### src/rtl/serial_sub_pkg.sv
// rtl/serial_sub_pkg.sv - shared constants for the bit-serial subtractor
//
// Purpose: FSM state encoding and legal WIDTH bounds, imported by the
// serial_subtractor top level.
// Ports: none (package).

package serial_sub_pkg;

  // FSM state encoding
  typedef enum logic [1:0] {
    IDLE  = 2'd0,
    SHIFT = 2'd1,
    DONE  = 2'd2
  } state_e;

  // Legal operand width range
  localparam int WIDTH_MIN = 2;
  localparam int WIDTH_MAX = 32;

endpackage

### src/rtl/full_subtractor.sv
// rtl/full_subtractor.sv - single-bit full subtractor cell
//
// Purpose: combinational one-bit subtract x - y - bin.
// Ports:
//   x    : minuend bit
//   y    : subtrahend bit
//   bin  : borrow in
//   d    : difference bit
//   bout : borrow out

module full_subtractor (
  input  logic x,
  input  logic y,
  input  logic bin,
  output logic d,
  output logic bout
);

  assign d    = x ^ y ^ bin;
  // A borrow is produced when y exceeds x, or when x == y and a borrow
  // is already pending.
  assign bout = (~x & y) | (~(x ^ y) & bin);

endmodule

### src/rtl/serial_subtractor.sv
// rtl/serial_subtractor.sv - bit-serial two's-complement subtractor
//
// Purpose: computes a - b one bit per clock through a single full
// subtractor cell, LSB first, and holds the result on registered outputs.
// Ports:
//   clk      : system clock, rising edge
//   rst_n    : asynchronous active-low reset
//   start    : begin a subtraction (sampled in IDLE or DONE only)
//   a, b     : minuend / subtrahend, sampled when start is accepted
//   busy     : high while bits are being shifted
//   done     : one-cycle pulse in the cycle the result is first visible
//   diff     : a - b modulo 2^WIDTH, held until the next result
//   borrow   : final borrow out (unsigned a < b)
//   overflow : signed overflow of a - b

module serial_subtractor
  import serial_sub_pkg::*;
#(
  parameter int WIDTH = 4
) (
  input  logic             clk,
  input  logic             rst_n,
  input  logic             start,
  input  logic [WIDTH-1:0] a,
  input  logic [WIDTH-1:0] b,
  output logic             busy,
  output logic             done,
  output logic [WIDTH-1:0] diff,
  output logic             borrow,
  output logic             overflow
);

  localparam int CW = (WIDTH > 2) ? $clog2(WIDTH) : 1;
  localparam logic [CW-1:0] LAST_BIT = CW'(WIDTH - 1);

  if (WIDTH < WIDTH_MIN || WIDTH > WIDTH_MAX) begin : g_bad_width
    $error("serial_subtractor: WIDTH out of range");
  end

  state_e           state_q, state_d;
  logic [WIDTH-1:0] sa_q, sa_d;
  logic [WIDTH-1:0] sb_q, sb_d;
  logic [WIDTH-1:0] sd_q, sd_d;
  logic             br_q, br_d;
  logic [CW-1:0]    cnt_q, cnt_d;
  logic             a_msb_q, a_msb_d;
  logic             b_msb_q, b_msb_d;
  logic [WIDTH-1:0] diff_q, diff_d;
  logic             borrow_q, borrow_d;
  logic             overflow_q, overflow_d;

  logic             fs_d;
  logic             fs_bout;
  logic [WIDTH-1:0] sd_next;

  full_subtractor u_fs (
    .x    (sa_q[0]),
    .y    (sb_q[0]),
    .bin  (br_q),
    .d    (fs_d),
    .bout (fs_bout)
  );

  // Result bits enter at the MSB so that after WIDTH shifts the LSB
  // computed first has walked down to bit 0.
  assign sd_next = {fs_d, sd_q[WIDTH-1:1]};

  always_comb begin
    state_d    = state_q;
    sa_d       = sa_q;
    sb_d       = sb_q;
    sd_d       = sd_q;
    br_d       = br_q;
    cnt_d      = cnt_q;
    a_msb_d    = a_msb_q;
    b_msb_d    = b_msb_q;
    diff_d     = diff_q;
    borrow_d   = borrow_q;
    overflow_d = overflow_q;

    case (state_q)
      IDLE, DONE: begin
        if (start) begin
          sa_d    = a;
          sb_d    = b;
          br_d    = 1'b0;
          cnt_d   = '0;
          a_msb_d = a[WIDTH-1];
          b_msb_d = b[WIDTH-1];
          state_d = SHIFT;
        end else begin
          state_d = IDLE;
        end
      end

      SHIFT: begin
        sa_d = sa_q >> 1;
        sb_d = sb_q >> 1;
        sd_d = sd_next;
        br_d = fs_bout;
        if (cnt_q == LAST_BIT) begin
          // Last bit: publish the result, including the bit formed now.
          // Overflow is only possible when the operand signs differ.
          diff_d     = sd_next;
          borrow_d   = fs_bout;
          overflow_d = (a_msb_q != b_msb_q) && (sd_next[WIDTH-1] != a_msb_q);
          state_d    = DONE;
        end else begin
          cnt_d = cnt_q + 1'b1;
        end
      end

      default: begin
        state_d = IDLE;
      end
    endcase
  end

  always_ff @(posedge clk or negedge rst_n) begin
    if (!rst_n) begin
      state_q    <= IDLE;
      sa_q       <= '0;
      sb_q       <= '0;
      sd_q       <= '0;
      br_q       <= 1'b0;
      cnt_q      <= '0;
      a_msb_q    <= 1'b0;
      b_msb_q    <= 1'b0;
      diff_q     <= '0;
      borrow_q   <= 1'b0;
      overflow_q <= 1'b0;
    end else begin
      state_q    <= state_d;
      sa_q       <= sa_d;
      sb_q       <= sb_d;
      sd_q       <= sd_d;
      br_q       <= br_d;
      cnt_q      <= cnt_d;
      a_msb_q    <= a_msb_d;
      b_msb_q    <= b_msb_d;
      diff_q     <= diff_d;
      borrow_q   <= borrow_d;
      overflow_q <= overflow_d;
    end
  end

  // Status decoded from the state register, so busy and done are
  // mutually exclusive and glitch-free.
  assign busy     = (state_q == SHIFT);
  assign done     = (state_q == DONE);
  assign diff     = diff_q;
  assign borrow   = borrow_q;
  assign overflow = overflow_q;

endmodule

### config.mk
export PLATFORM = asap7
export DESIGN_NAME = serial_subtractor
export DESIGN_NICKNAME = d
export VERILOG_FILES = /design/src/rtl/serial_sub_pkg.sv /design/src/rtl/full_subtractor.sv /design/src/rtl/serial_subtractor.sv
export SDC_FILE = /design/constraint.sdc
export NUM_CORES = 1
export LEC_CHECK = 0
export ABC_CLOCK_PERIOD_IN_PS = 295
export BUFFER_PORTS_ARGS = -buffer_cell BUFx2_ASAP7_75t_R
export CAP_MARGIN = 5
export CORE_ASPECT_RATIO = 0.6
export CORE_MARGIN = 1
export CORE_UTILIZATION = 49
export CORNER = TC
export DETAILED_ROUTE_END_ITERATION = 8
export PLACE_DENSITY = 0.71
export SYNTH_ARGS = -nofsm -noshare
export SYNTH_HDL_FRONTEND = slang
export SYNTH_SLANG_ARGS = --single-unit
### constraint.sdc
# times in ps, capacitances in fF
create_clock -name clk -period 295 [get_ports clk]
set_input_delay 14.75 -clock clk [delete_from_list [all_inputs] [get_ports clk]]
set_output_delay 14.75 -clock clk [all_outputs]
set_load 1 [all_outputs]
**Word level (Yosys, flattened, before mapping)**

Index checks and enable logic that the tools add are counted.

- Reduce and logical (&&, ||, !) cells: 8
- Equal/unequal tests: 8
- Add/sub/neg operators: 1
- Muxes and demuxes: 12
- Bitwise gates (word level): 7

Operators with widths:

| kind | count |
|---|---|
| $pmux W4 S2 | 2 |
| $mux W4 | 2 |
| $pmux W2 S2 | 2 |
| $mux W2 | 3 |
| $reduce_and A2 Y1 | 3 |
| $eq A2 B2 Y1 const B | 2 |
| $ne A2 B2 Y1 const B | 2 |
| $reduce_and A3 Y1 | 1 |
| $add A2 B1 Y2 const B | 1 |
| $and A1 B1 Y1 | 2 |
| $eq A2 B1 Y1 const B | 1 |
| $logic_not A2 Y1 | 1 |
| $mux W1 | 2 |
| $ne A1 B1 Y1 | 2 |
| $ne A2 B1 Y1 const B | 1 |
| $not A1 Y1 | 2 |
| $pmux W1 S2 | 1 |
| $reduce_bool A2 Y1 | 1 |
| $reduce_or A2 Y1 | 1 |
| $xor A1 B1 Y1 | 2 |
| $logic_and A1 B1 Y1 | 1 |
| $or A1 B1 Y1 | 1 |

- Register bits after elaboration: 25
- Bits of input ports: 11
- Logic and storage cells: 47
- Output and inout port bits: 8

**Depth between registers and ports, before layout**

Gate-level depths: netlist (run 1).

- Word-level depth: 5
- Gate-level depth with buffers: 5
- Gate-level depth less buffers: 4

**Cells and area by module**

From an unflattened synthesis (run 1), not the netlist that was laid out.

- Cell total of the unflattened synthesis: 103
- Area total of the unflattened synthesis: 15.863 µm²

Modules (own cells, without submodules):

| module | times used | seq. area each (µm²) | cells an instance | area each (µm²) |
|---|---|---|---|---|
| serial_subtractor | 1 | 9.098 | 100 | 15.513 |
| full_subtractor | 1 | 0.000 | 3 | 0.350 |

**Least setup slack after synthesis (run 1)**

No wires, ideal clock.

- Path type: reg2reg
- Start: register sb_q[0]
- End: register overflow_q, in the netlist overflow
- Setup time: 19.0 ps
- Arrival time: 208.2 ps
- Cell stages (with the launch flop): 5
- Data required time: 276.0 ps
- Path slack: 67.8 ps
- Path buffers: 0
- Clock period less this slack: 227.2 ps
- Cell sequence: DFFASRHQNx1 > INVx1 > FAx1 > AND3x1 > OA31x2

- Word-level cells in the longest chain between the ends: 4

Ends and longest elaborated chain:

| item | line | text |
|---|---|---|
| from (decl) | serial_subtractor.sv:42 | `logic [WIDTH-1:0] sb_q, sb_d;` |
| from (signal assigned) | serial_subtractor.sv:123 | `sb_q <= '0;` |
| from (signal assigned) | serial_subtractor.sv:135 | `sb_q <= sb_d;` |
| $xor A1 B1 Y1 (2 in series) | full_subtractor.sv:19 | `assign d = x ^ y ^ bin;` |
| via fs_d | serial_subtractor.sv:52 | `logic fs_d;` |
| $ne A1 B1 Y1 | serial_subtractor.sv:106 | `overflow_d = (a_msb_q != b_msb_q) && (sd_next[WIDTH-1] != a_msb_q);` |
| $logic_and A1 B1 Y1 | serial_subtractor.sv:106 |  |
| to (signal assigned) | serial_subtractor.sv:143 | `overflow_q <= overflow_d;` |
| to (decl) | serial_subtractor.sv:50 | `logic overflow_q, overflow_d;` |

The timed path passes the listed nets, and every way through them passes these cells.
A chain may end at the register's enable or synchronous reset.

**Final worst setup path (run 1)**

- Start: register state_q[0]
- End: output port busy

- Word-level cells in the longest chain between the ends: 1

Ends and longest elaborated chain:

| item | line | text |
|---|---|---|
| from (decl) | serial_subtractor.sv:40 | `state_e state_q, state_d;` |
| from (signal assigned) | serial_subtractor.sv:133 | `state_q <= state_d;` |
| $eq A2 B1 Y1 | serial_subtractor.sv:149 | `assign busy = (state_q == SHIFT);` |
| to (decl) | serial_subtractor.sv:26 | `output logic busy,` |

Every way passes these cells.

==> results of run 1 <==
[metrics by stage]
step	total power [W]	instances	setup slack [ps]	util, %
global route	0.000484	191	25.9	64.0
detailed placement	0.000428	176	53.5	60.6
CTS	0.000466	191	35.6	64.0
finish	0.000465	191	33.0	64.0
global placement	0.000423	176	56.8	60.6
floorplan	0.000396	130	67.8	-
[sequential cells by signal, summed over array words and instances, names as in the netlist]
signal and count:
br_q 1, b_msb_q 1, cnt_q 2, a_msb_q 1, sd_q 3, sa_q 4, borrow 1, diff 4
overflow 1, state_q 2, sb_q 4
[per-layer routing]
| metal | part of all wire [%] | up-vias | track usage (%) |
|---|---|---|---|
| M7 | 0 | - | 0 |
| M6 | 0 | 0 | 0 |
| M5 | 6.1 | 0 | 2.40 |
| M4 | 12 | 20 | 2.73 |
| M3 | 46 | 90 | 12.4 |
| M2 | 36 | 651 | 15.6 |
| M1 | - | 441 | - |
[power groups by stage]
stage | logic, W | registers, W | clock network, W
2_1_floorplan | 0.000204 | 0.000191 | 0
3_3_place_gp | 0.000222 | 0.000201 | 0
3_5_place_dp | 0.000226 | 0.000202 | 0
4_1_cts | 0.000229 | 0.000198 | 0.0000385
5_1_grt | 0.000241 | 0.000202 | 0.0000409
6_report | 0.000230 | 0.000198 | 0.0000376
[worst max-delay path by stage]
stage	end	slack (ps)
6_report	busy	33
5_1_grt	busy	26
4_1_cts	busy	36
3_5_place_dp	overflow	53
3_3_place_gp	sa_q[0]	57
2_1_floorplan	overflow	68
[layout make-up]
type	count	area, um^2
Fill cell	172	11.9
Sequential cell	24	9.10
Multi-Input combinational cell	53	6.33
Timing Repair Buffer	32	2.36
Inverter	23	1.05
Tie cell	24	1.05
Tap cell	32	0.933
Clock buffer	3	0.219
[cells in the final DEF (no fill, tap or decap), types with 3 or more instances in the layout]
master	n
AND3x1	7
OA21x2	3
AO21x1	4
AO32x2	3
AOI21x1	7
INVx1	22
AND4x1	5
BUFx2	33
NOR2x1	3
DFFASRHQNx1	24
OR3x1	3
TIEHIx1	24
AO221x2	6
[synthesized netlist by cell type (all sizes together)]
library cell | n | share of area (%)
NOR2 | 3 | 1.5
OA21 | 3 | 1.8
AND2 | 3 | 2.2
AO21 | 4 | 2.0
AO221 | 6 | 5.6
OR3 | 3 | 1.5
OR2 | 1 | 0.51
OAI21 | 2 | 1.4
TIEHI | 1 | 0.25
DFFASRHQN | 24 | 53
FA | 1 | 1.2
INV | 23 | 6.1
AND4 | 5 | 3.0
AOI21 | 7 | 4.8
OA31 | 1 | 1.3
AO32 | 3 | 2.3
NOR3 | 1 | 0.93
AO31 | 2 | 2.7
AND3 | 7 | 3.6
BUF | 6 | 3.8
OR4 | 1 | 0.59
[cell families (layout without fill, tap and decap cells)]
group                      after synthesis  after routing  share of synthesized area [%]
buffers and inverters                   29             58                           9.93
adders and majority gates                1              1                           1.19
other                                    1             24                          0.255
and+or+nand+nor                         24             24                           13.8
AOI/OAI and AO/OA                       28             28                           21.8
DFF                                     24             24                           53.0
[critical path, stage by stage (launching register included)]
cell         delay, ps
DFFASRHQNx1        103
INVx4               33
AND2x4              34
BUFx2               23
==> metrics.yaml, run 1 <==
status: "finished clean"
rsz0062_at_grt: "false"
cap_violations: 0
r2r_slack_ps: 45
post_dp_cell_area_um2: 19.9
numPortBuffers: 18
num_vias: 1202
num_antenna_cells: 0
cts_tree: "done"
grt_pass1_vias: 1125
fin_skew_ps: 5.25
dieWidth_um: 9.64
drc: 0
clockBufferDepth: 2
postCtsSetupBuffers: 0
m2_length_um: 111
path_max_fanout: 11
seqPwrFrac_pct: 42.6
worst_slew_pin_slew_ps: 107
worstHoldPathType: "primary input to register"
vdd_ir_drop_max_uv: 4910
hp-start: "start"
rows: 16
numClockSinks: 24
reg2regPathDepth: 4
routed-wl-m3_um: 144
yosys_register_bits: 24
grt_usage_pct: 6.68
hold_violations: 0
wl_m4_um: 36
synth.avg_cell_area_um2: 0.161
fin_crit_sh_pct: 88.8
hold_end: "sb_q[3]"
grt_pass1_wl_um: 521
reg2reg_from: "br_q"
crit_path_start_kind: "register"
clkTransAtPathRegs_ps: 39
nNetsFinal: 173
drt_wl_total_um: 311
min_delay_path_depth: 2
reg2reg_to: "overflow"
grt_max_degree: 25
insertion_delay_ps: 49
critPathArrivalTime_ps: 247
critPathKind: "register to output pin"
worst_hold_slack_ps: 1.34
ant_nets: 0
cp-startpoint: "state_q[0]"
ios: 19
dp_hpwl_um: 230
start_util_pct: 52.2
postSynthCellCount: 107
fmax_mhz: 3820
wire_per_inst_um: 1.63
htree_levels: 1
p_per_area_mw_per_mm2: 22100
p_int_w: 0.000282
place.gp.congestion: 0.515
ys.warnings.count: 1
clock_power_share_pct: 8.1
stdcell_area_um2: 21.0
syn_area_um2: 17.2
synth-seq-area-share_pct: 53.0
core-area_um2: 32.9
setup_viol: 0
drtIter0Drc: 35
p_sw_w: 0.000183
combPwrFrac_pct: 49.3
die_h_um: 6.59
p_leak_nw: 12.3
tns_ps: 0
swShare_pct: 39.4
layout-drive-gt1-share_pct: 34.6
relSlewSlack_pct: 66.7
slew_viol_final: 0
vias_per_cell: 6.29
cts_made_buffers: 3
grt-ovfl-total: 0
final.min_clock_period_ps: 262
die_area_um2: 63.5
synth_cell_types: 26
required_ps: 280
layout-area-overhead-vs-synth_pct: 22.5
cts_resized: 0
holdBufCountCts: 12
cts_root_buf: "BUFx2"
end_kind: "output pin"
drt_pre_antenna_iters: 4
No activity file was read; power rests on OpenSTA's default activity.
==> run 2: changes to the inputs <==
--- a/config.mk
+++ b/config.mk
@@ -10,10 +10,10 @@
 export CAP_MARGIN = 5
 export CORE_ASPECT_RATIO = 0.6
 export CORE_MARGIN = 1
-export CORE_UTILIZATION = 49
+export CORE_UTILIZATION = 45
 export CORNER = TC
 export DETAILED_ROUTE_END_ITERATION = 8
-export PLACE_DENSITY = 0.71
+export PLACE_DENSITY = 0.67
 export SYNTH_ARGS = -nofsm -noshare
 export SYNTH_HDL_FRONTEND = slang
 export SYNTH_SLANG_ARGS = --single-unit
==> run 2 against run 1 <==
The flow now finishes with violations (negative hold slack). First-iteration DRC count up 80%. Sequential share of layout area down 0.62 points. Register-to-register slack about the same. Sequential power about the same. Clock-buffer cell count up 1. Worst hold slack worse by 1.6 ps. Final area up 1.5%. Final cell count up 2.1%. Critical path depth unchanged. Wire length up 0.32%.
==> metrics.yaml, run 2 (synthesis gave the netlist of run 1 again) <==
layout-drive-gt1-share_pct: 35.4
cts_made_buffers: 3
swShare_pct: 38.6
rsz0062_at_grt: "false"
required_ps: 280
drt_pre_antenna_iters: 4
critPathKind: "register to output pin"
die_area_um2: 67.7
start_util_pct: 47.1
grt_max_degree: 25
seqPwrFrac_pct: 41.4
numPortBuffers: 18
grt_pass1_wl_um: 526
die_h_um: 6.79
grt_pass1_vias: 1135
reg2reg_from: "sb_q[0]"
layout-area-overhead-vs-synth_pct: 24.3
status: "complete, but fails checks"
reg2reg_to: "overflow"
relSlewSlack_pct: 66.5
dieWidth_um: 9.98
critPathArrivalTime_ps: 244
dp_hpwl_um: 229
final_common_cell: "BUFx2"
p_per_area_mw_per_mm2: 22400
vias_per_cell: 6.10
clockBufferDepth: 2
cap_violations: 0
vdd_ir_drop_max_uv: 5050
worstHoldPathType: "primary input to asynchronous set/reset pin"
insertion_delay_ps: 49
htree_levels: 1
final_util_pct: 58.6
hold_violations: 2
path_cells: "INVx4 > AND2x4 > BUFx2"
crit_path_start_kind: "register"
final.min_clock_period_ps: 259
final_cell_mix: "BUFx2, DFFASRHQNx1, TIEHIx1"
worst_hold_slack_ps: -0.233
num_antenna_cells: 0
fin_cells: 195
worst_slew_pin_slew_ps: 107
p_int_w: 0.000293
nNetsFinal: 174
core-area_um2: 36.4
ios: 19
routed-wl-m3_um: 149
grt-ovfl-total: 0
reg2regPathDepth: 4
grt_usage_pct: 6.26
path_max_fanout: 11
setup_viol: 0
nFillCells: 197
m2_length_um: 114
wl_m4_um: 34
numClockSinks: 24
p_leak_nw: 12.6
drtIter0Drc: 63
clkTransAtPathRegs_ps: 41
fin_skew_ps: 4.51
max_stage_delay_ps: 102
drt_wl_total_um: 312
place.gp.congestion: 0.529
combPwrFrac_pct: 48.0
clock_power_share_pct: 10.6
cts_tree: "done"
r2r_slack_ps: 46
postCtsSetupBuffers: 0
top_layer_used: "M5"
end_kind: "output pin"
p_sw_w: 0.000185
placedCellCount: 178
rows: 17
wire_per_inst_um: 1.60
fmax_mhz: 3870
num_vias: 1189
violations: "negative hold slack"
drc: 0
tns_ps: 0
fin_crit_sh_pct: 87.7
cp_slowest_cell: "DFFASRHQNx1"
cts_root_buf: "BUFx2"
slew_viol_final: 0
ant_nets: 0
==> run 2: per-stage QoR <==
stage | total power (W) | cell area, um^2 | hold slack [ps] | worst slack, ps
floorplan | 0.000396 | 18.2 | -6.41 | 67.8
global placement | 0.000424 | 20.0 | 34.7 | 60.1
detailed placement | 0.000428 | 20.0 | 35.3 | 52.0
CTS | 0.000479 | 21.3 | 1.22 | 35.9
global route | 0.000496 | 21.3 | 0.0526 | 26.4
finish | 0.000478 | 21.3 | -0.233 | 36.4
==> run 2: routing by layer <==
| metal | up-vias | GRT usage [%] |
|---|---|---|
| M7 | - | 0 |
| M6 | 0 | 0 |
| M5 | 0 | 2.05 |
| M4 | 15 | 2.42 |
| M3 | 73 | 12.1 |
| M2 | 657 | 14.0 |
| M1 | 444 | - |
==> run 2: how the worst max path moves through the flow <==
| stage | endpoint | startpoint | cells after the start | slack [ps] |
|---|---|---|---|---|
| after CTS | busy | state_q[0] | 3 | 36 |
| after global placement | overflow | sb_q[0] | 4 | 60 |
| after floorplan | overflow | sb_q[0] | 4 | 68 |
| after detailed placement | overflow | sb_q[0] | 4 | 52 |
| after global routing | busy | state_q[0] | 3 | 26 |
| final | busy | state_q[0] | 3 | 36 |
==> run 2: worst max-delay path, delay by kind of cell, from the launching register on <==
kind | cells | cell delay [ps]
flops | 1 | 102
buf+inv | 2 | 55
simple gates | 1 | 34
==> run 2: power groups by stage <==
| stage | combinational [W] | sequential (W) | clock, W |
|---|---|---|---|
| 3_3_place_gp | 0.000223 | 0.000201 | 0 |
| 2_1_floorplan | 0.000204 | 0.000191 | 0 |
| 6_report | 0.000229 | 0.000198 | 0.0000506 |
| 3_5_place_dp | 0.000226 | 0.000202 | 0 |
| 5_1_grt | 0.000240 | 0.000201 | 0.0000544 |
| 4_1_cts | 0.000230 | 0.000198 | 0.0000517 |
==> run 2: what timing repair did <==
item,CTS,global route
hold buffers,13,0
hold endpoints to repair,34,0
resized for setup,0,0
==> run 2: area by class of cell <==
class | count | area (um^2) | area share, %
well taps | 34 | 0.991 | 4.64
flip-flops and latches | 24 | 9.10 | 42.6
multi-input cells | 53 | 6.33 | 29.6
repair buffers | 33 | 2.43 | 11.4
inverters | 23 | 1.05 | 4.92
tie cells | 24 | 1.05 | 4.92
clock buffers | 4 | 0.394 | 1.84
==> run 3: changes to the inputs <==
--- a/config.mk
+++ b/config.mk
@@ -6,14 +6,15 @@
 export NUM_CORES = 1
 export LEC_CHECK = 0
 export ABC_CLOCK_PERIOD_IN_PS = 295
-export BUFFER_PORTS_ARGS = -buffer_cell BUFx2_ASAP7_75t_R
+export BUFFER_PORTS_ARGS = -buffer_cell BUFx3_ASAP7_75t_R
 export CAP_MARGIN = 5
 export CORE_ASPECT_RATIO = 0.6
 export CORE_MARGIN = 1
 export CORE_UTILIZATION = 45
 export CORNER = TC
 export DETAILED_ROUTE_END_ITERATION = 8
-export PLACE_DENSITY = 0.67
+export HOLD_SLACK_MARGIN = 2.0
+export PLACE_DENSITY = 0.71
 export SYNTH_ARGS = -nofsm -noshare
 export SYNTH_HDL_FRONTEND = slang
 export SYNTH_SLANG_ARGS = --single-unit
==> run 3 against run 2 <==
The run now ends clean. Clock power shrank 2%. Sequential share of layout area shrank 0.80 points. Via count shrank 0.17%. Fmax grew 0.45%. Wire length is the same. Power grew 1.3%. First-iteration DRC count shrank 73%. Die area is the same. Final area grew 1.9%. Setup slack gained 1.2 ps. Clock-buffer cell count is the same. Register-to-register slack gained 5 ps. Largest power group unchanged.
==> metrics.yaml, run 3 (synthesis gave the netlist of run 1 again) <==
path_cells: "INVx4 > AND2x4 > BUFx3"
vdd_ir_drop_max_uv: 5080
drt_wl_total_um: 312
required_ps: 280
layout-drive-gt1-share_pct: 36.2
nFillCells: 173
setup_viol: 0
rows: 17
rsz0062_at_grt: "false"
numClockSinks: 24
cts_root_buf: "BUFx2"
vias_per_cell: 6.03
clockBufferDepth: 2
cp_slowest_cell: "DFFASRHQNx1"
pre_cts_ws_ps: 53.3
clkTransAtPathRegs_ps: 40
worstHoldPathType: "primary input to asynchronous set/reset pin"
fmax_mhz: 3880
cts_tree: "done"
grt-ovfl-total: 0
final.min_clock_period_ps: 257
postCtsSetupBuffers: 0
dieWidth_um: 9.98
num_antenna_cells: 0
final_cell_mix: "DFFASRHQNx1, TIEHIx1, INVx1"
max_stage_delay_ps: 103
core-area_um2: 36.4
r2r_slack_ps: 50
cap_violations: 0
crit_buf_inv: 2
grt_pass1_wl_um: 507
ant_nets: 0
placedCellCount: 178
fin_skew_ps: 4.62
fin_cells: 197
fin_crit_sh_pct: 87.3
layout-area-overhead-vs-synth_pct: 26.7
holdBufCountCts: 13
m2_length_um: 123
drt_pre_antenna_iters: 3
wire_per_inst_um: 1.58
insertion_delay_ps: 49
tns_ps: 0
grt_max_degree: 25
slew_viol_final: 0
crit_path_start_kind: "register"
die_area_um2: 67.7
critPathKind: "register to output pin"
final_util_pct: 59.7
htree_levels: 1
num_vias: 1187
hold_violations: 0
cp-startpoint: "state_q[0]"
reg2reg_from: "state_q[0]"
crit_path_end: "busy"
crit_cells: 3
ios: 19
die_h_um: 6.79
numPortBuffers: 18
p_per_area_mw_per_mm2: 22200
place.gp.congestion: 0.505
start_util_pct: 47.1
grt_pass1_vias: 1117
setup_ws_ps: 37.5
nNetsFinal: 176
cts_resized: 0
p_leak_nw: 13.4
reg2reg_to: "sb_q[0]"
routed-wl-m3_um: 150
dp_hpwl_um: 232
wl_m4_um: 27
critPathArrivalTime_ps: 243
drc: 0
relSlewSlack_pct: 67.3
status: "finished clean"
grt_usage_pct: 6.05
regArea_um2: 9.10
multiInputGateArea_um2: 6.33
worst_slew_pin_slew_ps: 105
drtIter0Drc: 17
path_max_fanout: 11
reg2regPathDepth: 3
cts_made_buffers: 3
crit_family: "flip-flops"
end_kind: "output pin"
==> run 3: cell types whose count changed in the layout (fill, tap and decap cells not counted) <==
cell / previous run / this run
BUFx3: 2 / 20
BUFx2: 34 / 18
==> run 3: report_power, final <==
part | internal, W | total (W) | switching, W
sequential | 0.000160 | 0.000199 | 0.0000384
combinational | 0.000118 | 0.000236 | 0.000118
clock | 0.0000219 | 0.0000498 | 0.0000279
==> run 3: final cells by class <==
class,instances,area share (%)
clock buffer,4,1.81
timing repair buffer,35,13.1
tie,24,4.83
multi-input combinational,53,29.1
tap,34,4.56
inverter,23,4.83
sequential,24,41.8
==> run 3: worst reg2reg max path, stage delays in order, from the launching register on <==
cell and delay (ps):
DFFASRHQNx1 103, AND2x4 47, AOI21x1 36, AO221x2 44
==> run 3: how the worst min path moves through the flow <==
stage | endpoint | depth (start not counted) | from
final | diff[1] | 3 | rst_n
after detailed placement | state_q[1] | 1 | rst_n
after global placement | state_q[1] | 1 | rst_n
after floorplan | a_msb_q | 0 | rst_n
after global routing | sd_q[3] | 3 | rst_n
after CTS | sa_q[3] | 3 | a[3]
==> run 3: metal layers <==
layer  up-vias  part of all wire, %  track usage [%]
M3          72                   48             11.8
M4          16                  8.7             2.54
M1         448                    -                -
M6           0                    0                0
M5           0                  3.2             1.30
M2         651                   39             13.8
M7           -                    0                0
==> run 3: per-stage QoR <==
step                      power (W)  hold WS [ps]  cell area [um^2]
after CTS                  0.000485          2.60              21.6
after global placement     0.000429          23.8              20.3
final                      0.000484          3.91              21.8
after floorplan            0.000396         -6.41              18.2
after detailed placement   0.000435          24.4              20.3
after global routing       0.000502          4.93              21.8
